[src/rtl/cpu_trace_pkg.sv]
// Shared definitions for the CPU trace capture block: record layout and widths.
package cpu_trace_pkg;

    // Record field offsets, LSB first: pc, cycle stamp, reg_wr, misaligned
    localparam int unsigned REC_PC_LSB  = 0;
    localparam int unsigned REC_PC_W    = 32;
    localparam int unsigned REC_CYC_LSB = 32;

    // Width of the saturating drop counter
    localparam int unsigned DROP_W = 16;

    // Total record width for a given cycle-stamp width
    function automatic int unsigned rec_width(input int unsigned cyc_w);
        return REC_PC_W + cyc_w + 2;
    endfunction

endpackage

[src/rtl/trace_fifo.sv]
// First-word-fall-through FIFO with occupancy reporting.
// A push into a full FIFO is taken only when a pop happens in the same cycle.
module trace_fifo
    import cpu_trace_pkg::*;
#(
    parameter  int unsigned WIDTH = 50,
    parameter  int unsigned DEPTH = 16,
    localparam int unsigned AW    = $clog2(DEPTH),
    localparam int unsigned LW    = AW + 1
) (
    input  logic             clk,
    input  logic             reset,
    input  logic             push_i,
    input  logic [WIDTH-1:0] data_i,
    input  logic             pop_i,
    output logic [WIDTH-1:0] data_o,
    output logic             valid_o,
    output logic             full_o,
    output logic             empty_o,
    output logic [LW-1:0]    level_o
);

    logic [WIDTH-1:0] mem_q [DEPTH];
    logic [AW-1:0]    wr_q, wr_d;
    logic [AW-1:0]    rd_q, rd_d;
    logic [LW-1:0]    lvl_q, lvl_d;
    logic             do_push;
    logic             do_pop;

    assign empty_o = (lvl_q == '0);
    assign full_o  = (lvl_q == LW'(DEPTH));
    assign valid_o = !empty_o;
    assign level_o = lvl_q;
    // Head is muxed to zero while empty so the output reads 0 straight after reset
    assign data_o  = empty_o ? '0 : mem_q[rd_q];

    assign do_pop  = pop_i && !empty_o;
    assign do_push = push_i && (!full_o || do_pop);

    // Next-state for pointers (wrap naturally at power-of-two depth) and level
    always_comb begin
        wr_d  = wr_q;
        rd_d  = rd_q;
        lvl_d = lvl_q;
        if (do_push) wr_d = wr_q + AW'(1);
        if (do_pop)  rd_d = rd_q + AW'(1);
        case ({do_push, do_pop})
            2'b10:   lvl_d = lvl_q + LW'(1);
            2'b01:   lvl_d = lvl_q - LW'(1);
            default: lvl_d = lvl_q;
        endcase
    end

    // Pointer and level registers with synchronous active-low reset
    always_ff @(posedge clk) begin
        if (!reset) begin
            wr_q  <= '0;
            rd_q  <= '0;
            lvl_q <= '0;
        end else begin
            wr_q  <= wr_d;
            rd_q  <= rd_d;
            lvl_q <= lvl_d;
        end
    end

    // Storage array; contents are don't-care until written
    always_ff @(posedge clk) begin
        if (do_push) mem_q[wr_q] <= data_i;
    end

endmodule

[src/rtl/cpu_trace_capture.sv]
// Trace monitor for cpu_top: stamps PC/reg-write samples with a cycle count,
// buffers them in a FWFT FIFO and counts records lost to overflow.
module cpu_trace_capture
    import cpu_trace_pkg::*;
#(
    parameter  int unsigned DEPTH = 16,
    parameter  int unsigned CYC_W = 16,
    localparam int unsigned REC_W = rec_width(CYC_W),
    localparam int unsigned LVL_W = $clog2(DEPTH) + 1
) (
    input  logic              clk,
    input  logic              reset,
    input  logic [31:0]       pc_in,
    input  logic              reg_wr_in,
    input  logic              trace_en,
    output logic              out_valid,
    input  logic              out_ready,
    output logic [REC_W-1:0]  out_data,
    output logic [LVL_W-1:0]  level,
    output logic [DROP_W-1:0] drop_cnt,
    output logic              misalign_seen
);

    logic [CYC_W-1:0]  cyc_q, cyc_d;
    logic [DROP_W-1:0] drop_q, drop_d;
    logic              seen_q, seen_d;
    logic [REC_W-1:0]  rec;
    logic              misaligned;
    logic              fifo_full;
    logic              fifo_empty;
    logic              pop;
    logic              push_ok;
    logic              rejected;

    assign misaligned = |pc_in[1:0];
    assign pop        = !fifo_empty && out_ready;
    assign push_ok    = trace_en && (!fifo_full || pop);
    assign rejected   = trace_en && fifo_full && !pop;

    // Pack the record: {misaligned, reg_wr, cycle, pc}
    always_comb begin
        rec                              = '0;
        rec[REC_PC_LSB +: REC_PC_W]      = pc_in;
        rec[REC_CYC_LSB +: CYC_W]        = cyc_q;
        rec[REC_CYC_LSB + CYC_W]         = reg_wr_in;
        rec[REC_CYC_LSB + CYC_W + 1]     = misaligned;
    end

    // Next-state for cycle counter, saturating drop count and sticky flag
    always_comb begin
        cyc_d  = cyc_q + CYC_W'(1);
        drop_d = drop_q;
        seen_d = seen_q;
        if (rejected && (drop_q != '1)) drop_d = drop_q + DROP_W'(1);
        if (trace_en && misaligned)     seen_d = 1'b1;
    end

    // Monitor state registers with synchronous active-low reset
    always_ff @(posedge clk) begin
        if (!reset) begin
            cyc_q  <= '0;
            drop_q <= '0;
            seen_q <= 1'b0;
        end else begin
            cyc_q  <= cyc_d;
            drop_q <= drop_d;
            seen_q <= seen_d;
        end
    end

    assign drop_cnt      = drop_q;
    assign misalign_seen = seen_q;

    trace_fifo #(
        .WIDTH (REC_W),
        .DEPTH (DEPTH)
    ) u_fifo (
        .clk     (clk),
        .reset   (reset),
        .push_i  (push_ok),
        .data_i  (rec),
        .pop_i   (pop),
        .data_o  (out_data),
        .valid_o (out_valid),
        .full_o  (fifo_full),
        .empty_o (fifo_empty),
        .level_o (level)
    );

endmodule

[config.mk]
export PLATFORM = asap7
export DESIGN_NAME = cpu_trace_capture
export DESIGN_NICKNAME = d
export VERILOG_FILES = /design/src/rtl/cpu_trace_pkg.sv /design/src/rtl/trace_fifo.sv /design/src/rtl/cpu_trace_capture.sv
export SDC_FILE = /design/constraint.sdc
export NUM_CORES = 1
export LEC_CHECK = 0
export ABC_AREA = 1
export BUFFER_PORTS_ARGS = -buffer_cell BUFx2_ASAP7_75t_R
export CAP_MARGIN = 5
export CORE_ASPECT_RATIO = 1.2
export CORE_MARGIN = 3
export CORE_UTILIZATION = 57
export CORNER = BC
export CTS_BUF_LIST = BUFx8_ASAP7_75t_R BUFx16f_ASAP7_75t_R
export CTS_CLUSTER_SIZE = 24
export DETAILED_ROUTE_END_ITERATION = 6
export PLACE_DENSITY = 0.82
export SKIP_LAST_GASP = 1
export SLEW_MARGIN = 40
export SYNTH_ARGS = -nofsm -noshare
export SYNTH_HDL_FRONTEND = slang
export SYNTH_HIERARCHICAL = 1
export SYNTH_MINIMUM_KEEP_SIZE = 0
export SYNTH_SLANG_ARGS = --single-unit
export TNS_END_PERCENT = 20
[constraint.sdc]
# times in ps, capacitances in fF
create_clock -name clk -period 357 [get_ports clk]
set_input_delay 35.7 -clock clk [delete_from_list [all_inputs] [get_ports clk]]
set_output_delay 35.7 -clock clk [all_outputs]
set_load 1 [all_outputs]
Word-level counts from Yosys, hierarchy flattened:

Memory sizes are Yosys's and may differ from the RTL's. A register that Yosys moved wholly into a read port is not among the register bits.
Cells that the tools add are included.

* register bits: 46
* memory bits (writable): 800
* input bits: 37
* output and inout port bits: 73
* logic and storage cells: 39
* memories kept: 1

* $add $sub $neg: 6
* equal/unequal tests: 4
* multiplexer cells: 6
* reductions and logical operators: 16

Memories
* u_fifo.mem_q: words 16, width 50, rd ports 1, clocked after memory_dff 1, write ports 1, RTL line trace_fifo.sv:23 `logic [WIDTH-1:0] mem_q [DEPTH];`

Operators with widths (count)
* 2-to-1 mux 50 bit: 1
* adder 16 x 1 -> 16 bit, second input constant: 2
* inequality test 16 bit, second input constant: 1
* one-hot mux 5 bit (2 select lines): 1
* adder 4 x 1 -> 4 bit, second input constant: 2
* logical AND 1 bit: 8
* 2-to-1 mux 4 bit: 2
* adder 5 x 1 -> 5 bit, second input constant: 1
* equality test 5 bit, second input constant: 1
* zero test 5 bit: 1
* subtractor 5 x 1 -> 5 bit, second input constant: 1
* zero test 1 bit: 3
* equality test 2 x 1 -> 1 bit, second input constant: 1
* equality test 2 bit, second input constant: 1
* logical OR 1 bit: 2
* 2-to-1 mux 1 bit: 2
* nonzero test 2 bit: 1
* OR reduction 2 bit: 1

Logic depth before layout (Yosys ltp):

Gate-level depths: netlist of the first run.

* word-level depth: 8
* depth in mapped cells: 17
* mapped depth without buffers: 15

Hierarchy:

The synthesis of the first run kept the hierarchy.

Modules (own cells, without submodules)
* trace_fifo: instances 1, cells each 5488, area each 671.030 µm², seq. area each 238.237 µm²
* cpu_trace_capture: instances 1, cells each 247, area each 28.985 µm², seq. area each 9.623 µm²

Worst setup path after synthesis of the first run:

OpenSTA, ideal clock, no wires.

* path kind: flip-flop to flip-flop
* from: register u_fifo.lvl_q[3], in the netlist u_fifo/level_o[3]
* to: register u_fifo.lvl_q[3], in the netlist u_fifo/level_o[3]
* library setup time: 15.3 ps
* arrival: 343.2 ps
* data required time: 341.7 ps
* setup slack: -1.6 ps
* stages on the path, launching flop included: 17
* path buffers: 2
* clock period less this slack: 358.6 ps
* cells stage by stage: DFFHQNx1 > NAND2x2 > NOR2x1 > AND2x2 > BUFx2 > BUFx2 > OAI21x1 > AND2x2 > INVx1 > AND2x2 > FAx1 > INVx1 > FAx1 > INVx1 > AOI21x1 > NOR3x1 > NOR2x1

* word-level cells in the longest chain between the ends: 8
* elaborated cells between the ends (all ways): 16
* classes of those cells: add/sub (2); eq/ne (3); mux (1); reduce/logical (10)

RTL lines
* start: declaration: RTL line trace_fifo.sv:26 `logic [LW-1:0] lvl_q, lvl_d;`
* start signal: assignment: RTL line trace_fifo.sv:63 `lvl_q <= lvl_d;`
* zero test 5 bit *: RTL line trace_fifo.sv:30 `assign empty_o = (lvl_q == '0);`
* named net fifo_empty: RTL line cpu_trace_capture.sv:30 `logic fifo_empty;`
* zero test 1 bit *: RTL line cpu_trace_capture.sv:36 `assign pop = !fifo_empty && out_ready;`
* logical AND 1 bit *: RTL line cpu_trace_capture.sv:36
* logical OR 1 bit *: RTL line cpu_trace_capture.sv:37 `assign push_ok = trace_en && (!fifo_full || pop);`
* logical AND 1 bit *: RTL line cpu_trace_capture.sv:37
* named net push_ok: RTL line cpu_trace_capture.sv:32 `logic push_ok;`
* logical AND 1 bit *: RTL line trace_fifo.sv:38 `assign do_push = push_i && (!full_o || do_pop);`
* equality test 2 x 1 -> 1 bit / equality test 2 bit (equally long branches): RTL line trace_fifo.sv:47 `case ({do_push, do_pop})`
* one-hot mux 5 bit (2 select lines) / nonzero test 2 bit (equally long branches)

Mark *: on every way through the listed nets, which the timed path passes. The rest lies on a longest branch.
A chain may end at the register's enable or synchronous reset.

==> results of run 1 <==
==> where the power goes <==
part / switching (mW) / internal (mW)
sequential: 0.341 / 4.75
combinational: 2.99 / 2.31
clock: 1.27 / 1.17
==> area by class of cell <==
cell class,instances,share of cell area [%]
Multi-Input combinational cell,3700,51.7
Sequential cell,850,34.5
Timing Repair Buffer,382,5.99
Inverter,673,4.13
Clock buffer,50,2.03
Tap cell,353,1.43
Clock inverter,24,0.173
==> routing by layer <==
layer | routed length (um) | GRT usage (%) | share of wire [%]
M2 | 5550 | 24.7 | 35
M3 | 7900 | 23.0 | 50
M4 | 2000 | 2.51 | 13
M5 | 240 | 1.29 | 1.5
M6 | 8 | 0 | 0.051
M7 | 0 | 0 | 0
==> registers in the layout, indices dropped and copies added (netlist names), named ones only <==
signal	cells
misalign_seen	1
u_fifo/level_o	5
u_fifo/rd_q	4
cyc_q	16
u_fifo/mem_q	800
u_fifo/wr_q	4
drop_cnt	16
==> worst register-to-register path, stage by stage (launching register included) <==
cell and delay (ps):
DFFHQNx2 54, NAND2x2 19, NOR2x1 18, AND2x2 25, OAI21x1 14, AND2x2 18
OAI21x1 20, NOR2x2 48, NAND3x2 48, BUFx6f 46, NOR2x1 26, NOR2x2 8
==> stage by stage <==
| stage | std cells | setup TNS (ps) | instance area (sq um) | total power [mW] | hold WS (ps) |
|---|---|---|---|---|---|
| global route | 6032 | -397 | 718 | 13.2 | 1.60 |
| detailed placement | 5854 | 0 | 688 | 10.2 | 35.5 |
| CTS | 5996 | -41.8 | 709 | 12.6 | 0.0573 |
| floorplan | 5735 | 0 | 700 | 9.47 | 34.3 |
| finish | 6032 | -144 | 718 | 12.8 | 6.43 |
| global placement | 5854 | 0 | 688 | 10.2 | 35.2 |
==> repair_timing <==
action,in CTS,in global routing
resized for setup,4,105
setup endpoints to repair,48,90
hold buffers,65,0
setup buffers,3,17
pin swaps,0,11
hold endpoints to repair,536,0
gates cloned,0,14
==> worst max path at each step <==
stage	startpoint	endpoint	slack [ps]	depth (start not counted)
after floorplan	u_fifo/level_o[3]	u_fifo/level_o[3]	6	16
after global placement	u_fifo/level_o[3]	u_fifo/mem_q[14][31]	15	11
after detailed placement	u_fifo/level_o[3]	u_fifo/mem_q[14][36]	12	11
after CTS	flip-flop	out_data[25]	-5	9
after global routing	flip-flop	out_data[15]	-24	10
final	flip-flop	out_data[15]	-15	10
==> cells by family after synthesis <==
group	Yosys count	synth area share [%]
compound gates	1871	28.7
simple gates	1821	23.9
buf+inv	1185	11.9
flops	850	35.4
xor+xnor	6	0.137
fa+ha+maj	2	0.0583
==> cell usage in the layout (no fill, tap or decap), types with 14 or more instances in the layout <==
cell type	Yosys	layout
NAND2x1	255	254
INVx1	668	679
OAI21x1	117	117
BUFx6f	150	84
OA21x2	258	258
AND3x1	14	14
BUFx12f	21	15
NOR2x2	91	94
NOR2x1	1363	1360
BUFx3	18	84
AO22x1	50	50
AOI21x1	938	938
AND2x2	61	53
DFFHQNx1	850	845
BUFx2	294	169
BUFx16f	0	49
AO21x1	506	506
==> metrics, run 1 <==
Mapped Cells=5,735; Reg area=roughly 250 sq um; CP bufs+invs=5; area of the multi-input gates=roughly 370 sq um; Min-Delay Path Class=input port to flip-flop; worst hold endpoint=drop_cnt[4]; post-route ant nets=0; fraction of layout cells with a size suffix above 1=approximately 16%; number of global-route vias before repair=approximately 42,000; Sink Count=850; wire per inst=2.60 um; CP delay by family, top=compound AO/OA/AOI/OAI gates; synth cell count leaders=NOR2x1, AOI21x1, DFFHQNx1, INVx1, AO21x1; cells on worst reg2reg path=11; Detailed Route Iter0 Violations=691; GP Congestion=between 0.5 and 0.6; PortBufs=about 110; Tmin final=around 370 ps; final hold viol count=0; CTS tree=built; pwr dens=around 18,000 nW/um^2; Worst R2R Start=u_fifo/level_o[3]; # IOs=110; Starting Density=57.6%; vias per inst=between 7 and 8; post-route setup slack=-14.9 ps; aggregate global routing overflow=0; CP Max Fanout=approximately 70; leading area contributor after synthesis=DFFHQNx1; CP max stage delay=approximately 50 ps; top cell type's share of synthesized area=between 30% and 40%; final net count=5,689; worst hold path depth=7; DRC=0; Max Clock Freq=around 2700 MHz; status=finished, violations left; Final period util=104%; HP Start=out_ready; peak supply drop=~8.7 mV; most numerous cell in the Yosys netlist=NOR2x1; register area share after synthesis=a little over a third; largest net degree at the start of global routing=a little over 90; Mapped Nets=5,774; GRT Total Usage=about a tenth; failing checks=setup timing; hpwl dp=~9.4 mm; clock transition at the registers of the reported paths=21 ps; max-slew violation count=0; P_leak=468 nW; CTS root buffer=BUFx8; DR vias=about 47,000; Vert. Die Dim=44.4 um; synthesis-stage register bit count=850; CTS Buffer Depth=3; slowest stage cell, crit path=DFFHQNx3; R2R Setup Slk=around 4.7 ps; layout overhead on the synthesized area=2.58%; RSZ-0062 raised after global routing=true; max-cap viol count=0; largest cells by area after synthesis=DFFHQNx1, NOR2x1, AOI21x1; startpoint types=flip-flop; Main synth FF type=DFFHQNx1; Synth cell types=32; Syn Area/Cell=about 0.12 sq um; DP Worst Slack=~12 ps; TritonRoute pass-1 iters=4; die width=38.0 um; H-tree depth=2; Worst-Margin Slew=around 210 ps; Max-slew headroom=roughly 33%; Die Area=roughly 1700 sq um; CP Class=flip-flop to primary output; Layout Utilization=~59%; mapped cell area=approximately 700 sq um; Critical R2R Capture=u_fifo/mem_q[14][38]; fill cell total of the finished layout=roughly 6,100; Synth async-reset ratio=0%; data required time of the worst path=approximately 320 ps; Max Clock Skew=9.75 ps; crit path capture type=primary output; diode count=0; crit path cell chain=BUFx6f -> INVx6 -> BUFx3 -> BUFx16f -> AO21x1 -> AO21x1 -> AOI21x1 -> OAI21x1 -> AOI21x1 -> BUFx2; critical path arrival=between 300 and 400 ps; total wire length=between 15 and 20 mm; core box area=roughly 1200 sq um; final setup violation count=18; worst skew pair latency=82 ps; Std-Cell Rows=~140; YS warnings=33; total clock buffers created by CTS=43; first-pass GRT wire length=23.3 mm
Note: power is estimated with default switching activity, not from simulation.
==> run 2: changes to the inputs <==
- ABC_AREA: 1 -> 0
- CAP_MARGIN: 5 -> 40
- CORE_UTILIZATION: 57 -> 56
- PLACE_DENSITY: 0.82 -> 0.81
==> metrics, run 2 <==
largest net degree at the start of global routing=87 (-6.5%); Cell Int Power=8.33 mW (+1.2%); failing checks=setup timing; Sink Count=850 (unchanged); most common cell after layout, fill and taps aside=DFFHQNx1; placed inst area=571 sq um (-17%); worst hold path depth=3 (-4); R2R Setup Slk=19 ps (+14 ps); Layout Utilization=60.0% (+0.85 points); CP Class=flip-flop to primary output; Tmin final=372 ps (+0.342 ps); HP Start=pc_in[0]; Synth cell types=38 (+19%); Worst-Margin Slew=170 ps (-45.3 ps); wire per inst=2.60 um (about the same); cells on worst reg2reg path=10 (-1); post-synthesis simple-gate area fraction=20.7% (-3.1 points); Largest register FFs=800 (unchanged); worst skew pair latency=78 ps (-4 ps); number of global-route vias before repair=33,600 (-21%); hpwl dp=7.30 mm (-23%); synthesis-stage register bit count=850 (unchanged); mapped cell area=572 sq um (-18%); Synth async-reset ratio=0% (unchanged); xor and xnor area share after synthesis=0.309% (+0.17 points); critical path arrival=337 ps (about the same); aggregate global routing overflow=0 (unchanged); status=finished, violations left; Main synth FF type=DFFHQNx1; Mapped Cells=4,348 (-24%); synth cell count leaders=DFFHQNx1, AO21x1, OA21x2, NAND2x1, NOR2x1; Max Clock Freq=2690 MHz (about the same); final setup violation count=11 (-7); Compound-Gate Fraction of Synth Area=28.7% (+0.049 points); peak supply drop=6.97 mV (-19%); leading area contributor after synthesis=DFFHQNx1; combinational share of power=35.8% (-5.5 points); fill cell total of the finished layout=4,967 (-19%); register area share after synthesis=43.4% (+8.0 points); Die Area=1440 sq um (-15%); CTS root buffer=BUFx8; largest cells by area after synthesis=DFFHQNx1, AO21x1, OA21x2; Starting Density=56.8% (-0.79 points); CTS tree=built; Power Total=11.9 mW (-7.2%); pwr dens=19,800 nW/um^2 (+10%); worst slack on hold paths=5.54 ps (-0.892 ps); Vert. Die Dim=41.0 um (-7.6%); layout overhead on the synthesized area=5.50%; post-route ant nets=0 (unchanged); setup TNS=-79.1 ps (+64.7 ps); Critical R2R Capture=u_fifo/mem_q[9][27]; CP Max Fanout=86 (+25%); GP Congestion=0.561 (-1.1%); startpoint types=flip-flop; final net count=4,397 (-23%); placed cell count=4,515 (-23%); core box area=1010 sq um (-17%); data required time of the worst path=321 ps (about the same); worst hold endpoint=u_fifo/mem_q[13][0]; vias per inst=8.02 (+3.5%); Max Clock Skew=8.32 ps (-1.43 ps); Detailed Route Iter0 Violations=904 (+31%); clock transition at the registers of the reported paths=14 ps (-7 ps); Final period util=104% (about the same); post-route setup slack=-15.3 ps (-0.342 ps); largest family of logic cells by synthesized area=compound AO/OA/AOI/OAI gates; Net Sw Frac=30.0% (-5.8 points); crit path capture type=primary output; TritonRoute pass-1 iters=4 (unchanged); max-cap viol count=0 (unchanged); DR vias=37,800 (-19%); total wire length=12.3 mm (-22%); DRC=0 (unchanged); commonest non-fill, non-tap cells in the layout=DFFHQNx1, AO21x1, OA21x2; Biggest register=u_fifo/mem_q; # IOs=110 (unchanged); CTS Buffer Depth=3 (unchanged); PortBufs=109 (unchanged); GRT Total Usage=9.52% (-1.2 points); P_leak=431 nW (-7.9%); total clock buffers created by CTS=43 (unchanged); YS warnings=33 (unchanged); Clock power frac=20.8% (+1.8 points); fraction of layout cells with a size suffix above 1=34.6% (+19 points); first-pass GRT wire length=18.1 mm (-22%); Finished Layout Cells=4,711 (-22%); most numerous cell in the Yosys netlist=DFFHQNx1; Min-Delay Path Class=input port to flip-flop; Worst R2R Start=u_fifo/level_o[3]; H-tree depth=2 (unchanged); DP Worst Slack=20.6 ps (+8.42 ps); Std-Cell Rows=128 (-9.2%); diode count=0 (unchanged); final hold viol count=0 (unchanged); Mapped Nets=4,387 (-24%); Syn Area/Cell=0.131 sq um (+7.7%); RSZ-0062 raised after global routing=true; register share of total power=43.4% (+3.7 points); max-slew violation count=0 (unchanged); Adder-Cell Fraction of Synth Area=0.0714% (+0.013 points); top cell type's share of synthesized area=43.4% (+8.0 points); P_sw=3.58 mW (-22%); final instance area=603 sq um (-16%); die width=35.2 um (-7.4%); Max-slew headroom=47.0% (+14 points)
==> run 2: changes by cell type after synthesis, sizes merged, moves of 25 or more <==
cell   before  now
AO22       50    0
AND2       62  391
NOR2     1454  408
OA21      258  588
OAI21     117  190
AO33        0   31
OA211       0   37
NAND2     260  450
INV       673   85
BUF       512  398
OR3         0   25
AO21      506  776
AOI21     938    2
==> run 2: what timing repair did <==
| action | in CTS | in global routing |
|---|---|---|
| endpoints found under the setup margin | 47 | 48 |
| setup buffers | 2 | 22 |
| gates cloned | 0 | 20 |
| pin swaps | 0 | 21 |
| hold buffers | 73 | 2 |
| resized for setup | 7 | 109 |
| hold endpoints to repair | 532 | 5 |
==> run 2: cell families (layout without fill, tap and decap cells) <==
logic type               Yosys count  count (layout)
AND/OR/NAND/NOR                 1342            1342
flip-flops                       850             850
buffers and inverters            483             525
XOR/XNOR                          11              11
AO/OA/AOI/OAI                   1660            1660
adder cells (fa/ha/maj)            2               2
==> run 2: how the worst max path moves through the flow <==
| stage | slack [ps] | cells after the start | start | to |
|---|---|---|---|---|
| 2_1_floorplan | 3 | 15 | u_fifo/level_o[4] | u_fifo/level_o[3] |
| 3_3_place_gp | 22 | 13 | u_fifo/level_o[3] | u_fifo/level_o[3] |
| 3_5_place_dp | 21 | 13 | u_fifo/level_o[3] | u_fifo/level_o[3] |
| 4_1_cts | -4 | 6 | flip-flop | out_data[11] |
| 5_1_grt | -9 | 10 | flip-flop | out_data[9] |
| 6_report | -15 | 8 | flip-flop | out_data[11] |
==> run 2: layout make-up <==
cell class,count,area [sq um],area share [%]
clock buffer,56,15.6,2.59
clock inverter,21,1.02,0.169
inverter,85,3.94,0.653
multi-input combinational,3015,287,47.5
sequential,850,248,41.1
tap,321,9.36,1.55
timing repair buffer,360,38.2,6.34
timing repair inverter,3,0.365,0.0604
==> run 2: critical path, cell delays in order (launching register included) <==
cell	delay [ps]
DFFHQNx3	55
BUFx6f	19
BUFx6f	27
AND2x2	36
AO21x1	16
OA21x2	18
OAI21x1	6
AO33x2	24
BUFx2	15
==> run 2: power groups by stage <==
stage,combinational (mW),clock [mW],sequential [mW]
5_1_grt,4.43,2.57,5.19
3_5_place_dp,3.87,0,5.30
3_3_place_gp,3.84,0,5.29
4_1_cts,3.93,2.48,5.17
2_1_floorplan,3.35,0,5.24
6_report,4.26,2.48,5.17
==> run 2: metal layers <==
metal	vias to the layer above	global-route usage (%)	routed length (um)	share of wire (%)
M1	14600	-	-	-
M2	20800	23.2	4770	39
M3	2226	19.6	5980	49
M4	151	2.04	1350	11
M5	0	1.12	178	1.5
M6	0	0	0	0
M7	-	0	0	0
==> run 3: changes to the inputs <==
- RECOVER_POWER: unset -> 50
==> metrics, run 3 (same netlist as run 2, synthesis figures left out) <==
P_leak=425 nW (-1.3%); Biggest register=u_fifo/mem_q; diode count=0 (unchanged); worst hold endpoint=u_fifo/mem_q[13][0]; total clock buffers created by CTS=43 (unchanged); Max-slew headroom=39.3% (-7.7 points); fraction of layout cells with a size suffix above 1=34.4% (-0.21 points); post-route ant nets=0 (unchanged); CTS root buffer=BUFx8; Tmin final=375 ps (+3.16 ps); max-slew violation count=0 (unchanged); DRT M2 WL=4.76 mm (-0.25%); HP Start=pc_in[0]; crit path capture type=primary output; highest routed layer=M6; most common cell after layout, fill and taps aside=DFFHQNx1; M3 wire length=6.01 mm (+0.60%); CP Max Fanout=86 (unchanged); slowest stage cell, crit path=DFFHQNx3; Min-Delay Path Class=input port to flip-flop; Starting Density=56.8% (unchanged); Finished Layout Cells=4,711 (unchanged); Vert. Die Dim=41.0 um (unchanged); most frequent CP cell=BUFx6f; failing checks=setup timing; largest net degree at the start of global routing=87 (unchanged); final hold viol count=0 (unchanged); layout overhead on the synthesized area=4.99%; CP Class=flip-flop to primary output; cells on worst reg2reg path=10 (unchanged); data required time of the worst path=321 ps (about the same); M4 Wirelength=1.33 mm (-0.97%); CP max stage delay=55 ps (about the same); clock transition at the registers of the reported paths=15 ps (about the same); placed cell count=4,515 (unchanged); R2R Setup Slk=-2 ps (-21 ps); TritonRoute pass-1 iters=4 (unchanged); commonest non-fill, non-tap cells in the layout=DFFHQNx1, AO21x1, OA21x2; aggregate global routing overflow=0 (unchanged); fill cell total of the finished layout=5,008 (+0.83%); Max Clock Freq=2660 MHz (-0.84%); wire per inst=2.61 um (about the same); Worst R2R Start=u_fifo/level_o[3]; worst hold path depth=3 (unchanged); total wire length=12.3 mm (about the same); RSZ-0062 raised after global routing=true; worst slack on hold paths=5.24 ps (-0.299 ps); final setup violation count=17 (+6); die width=35.2 um (unchanged); Sink Count=850 (unchanged); PortBufs=109 (unchanged); Max Clock Skew=7.82 ps (-0.508 ps); Die Area=1440 sq um (unchanged); number of global-route vias before repair=33,600 (unchanged); Worst-Margin Slew=194 ps (+24.6 ps); Final period util=105% (+0.88 points); critical path arrival=340 ps (+3 ps); hpwl dp=7.30 mm (unchanged); status=finished, violations left; H-tree depth=2 (unchanged); # IOs=110 (unchanged); Std-Cell Rows=128 (unchanged); worst skew pair latency=76 ps (-2 ps); GRT Total Usage=9.52% (unchanged); vias per inst=8.04 (+0.27%); final net count=4,397 (unchanged); peak supply drop=6.97 mV (about the same); post-route setup slack=-18.4 ps (-3.16 ps); CTS tree=built; core box area=1010 sq um (unchanged); max-cap viol count=0 (unchanged); DRC=0 (unchanged); DR vias=37,900 (+0.27%); pwr dens=19,800 nW/um^2 (+0.35%); crit path cell chain=BUFx6f -> BUFx6f -> AND2x2 -> AO21x1 -> OA21x2 -> OAI21x1 -> AO33x2 -> BUFx2; Largest register FFs=800 (unchanged); Detailed Route Iter0 Violations=930 (+2.9%); first-pass GRT wire length=18.1 mm (unchanged); GP Congestion=0.561 (unchanged); startpoint types=flip-flop; CTS Buffer Depth=3 (unchanged); Critical R2R Capture=u_fifo/mem_q[7][17]
## run 3: per-stage QoR
stage,cell area [sq um],total power [mW],setup WS (ps),util [%],TNS [ps]
after floorplan,572,8.59,2.77,-,0
final,600,11.9,-18.4,59.7,-101
after global routing,600,12.2,-9.07,59.7,-324
after CTS,593,11.6,-4.33,59.0,-16.1
after detailed placement,571,9.16,20.6,56.7,0
after global placement,571,9.13,22.0,56.7,0
## run 3: power breakdown
group          total, mW  internal [mW]  leakage (nW)  switching [mW]
clock network       2.48           1.24          15.9            1.23
logic               4.25           2.36           295            1.89
registers           5.17           4.72           115           0.450
## run 3: layout make-up
type	instances	area [sq um]	area share, %
clock buffer	56	15.6	2.60
clock inverter	21	1.02	0.170
inverter	85	3.94	0.656
multi-input combinational	3015	286	47.6
sequential	850	248	41.3
tap	321	9.36	1.56
timing repair buffer	360	36.1	6.02
timing repair inverter	3	0.365	0.0607
## run 3: worst max path at each step
stage	startpoint	to	slack, ps
6_report	flip-flop	out_data[11]	-18
3_5_place_dp	u_fifo/level_o[3]	u_fifo/level_o[3]	21
2_1_floorplan	u_fifo/level_o[4]	u_fifo/level_o[3]	3
5_1_grt	flip-flop	out_data[9]	-9
4_1_cts	flip-flop	out_data[11]	-4
3_3_place_gp	u_fifo/level_o[3]	u_fifo/level_o[3]	22
## run 3: what timing repair did
item,CTS,global route
setup endpoints to repair,47,48
pin swaps,0,21
resized for setup,7,109
gates cloned,0,20
setup buffers,2,22
hold buffers,73,2
endpoints found under the hold margin,532,5
## run 3: worst max-delay path: cells and delay by family (launching register included)
family	cells	cell delay [ps]
AOI/OAI and AO/OA	4	64
DFF	1	55
buffers and inverters	3	62
and+or+nand+nor	1	37
## run 3: layer usage
metal	track usage (%)	vias to the layer above
M1	-	14600
M3	19.6	2181
M5	1.12	2
M6	0	0
M2	23.2	21000
M4	2.04	147
M7	0	-
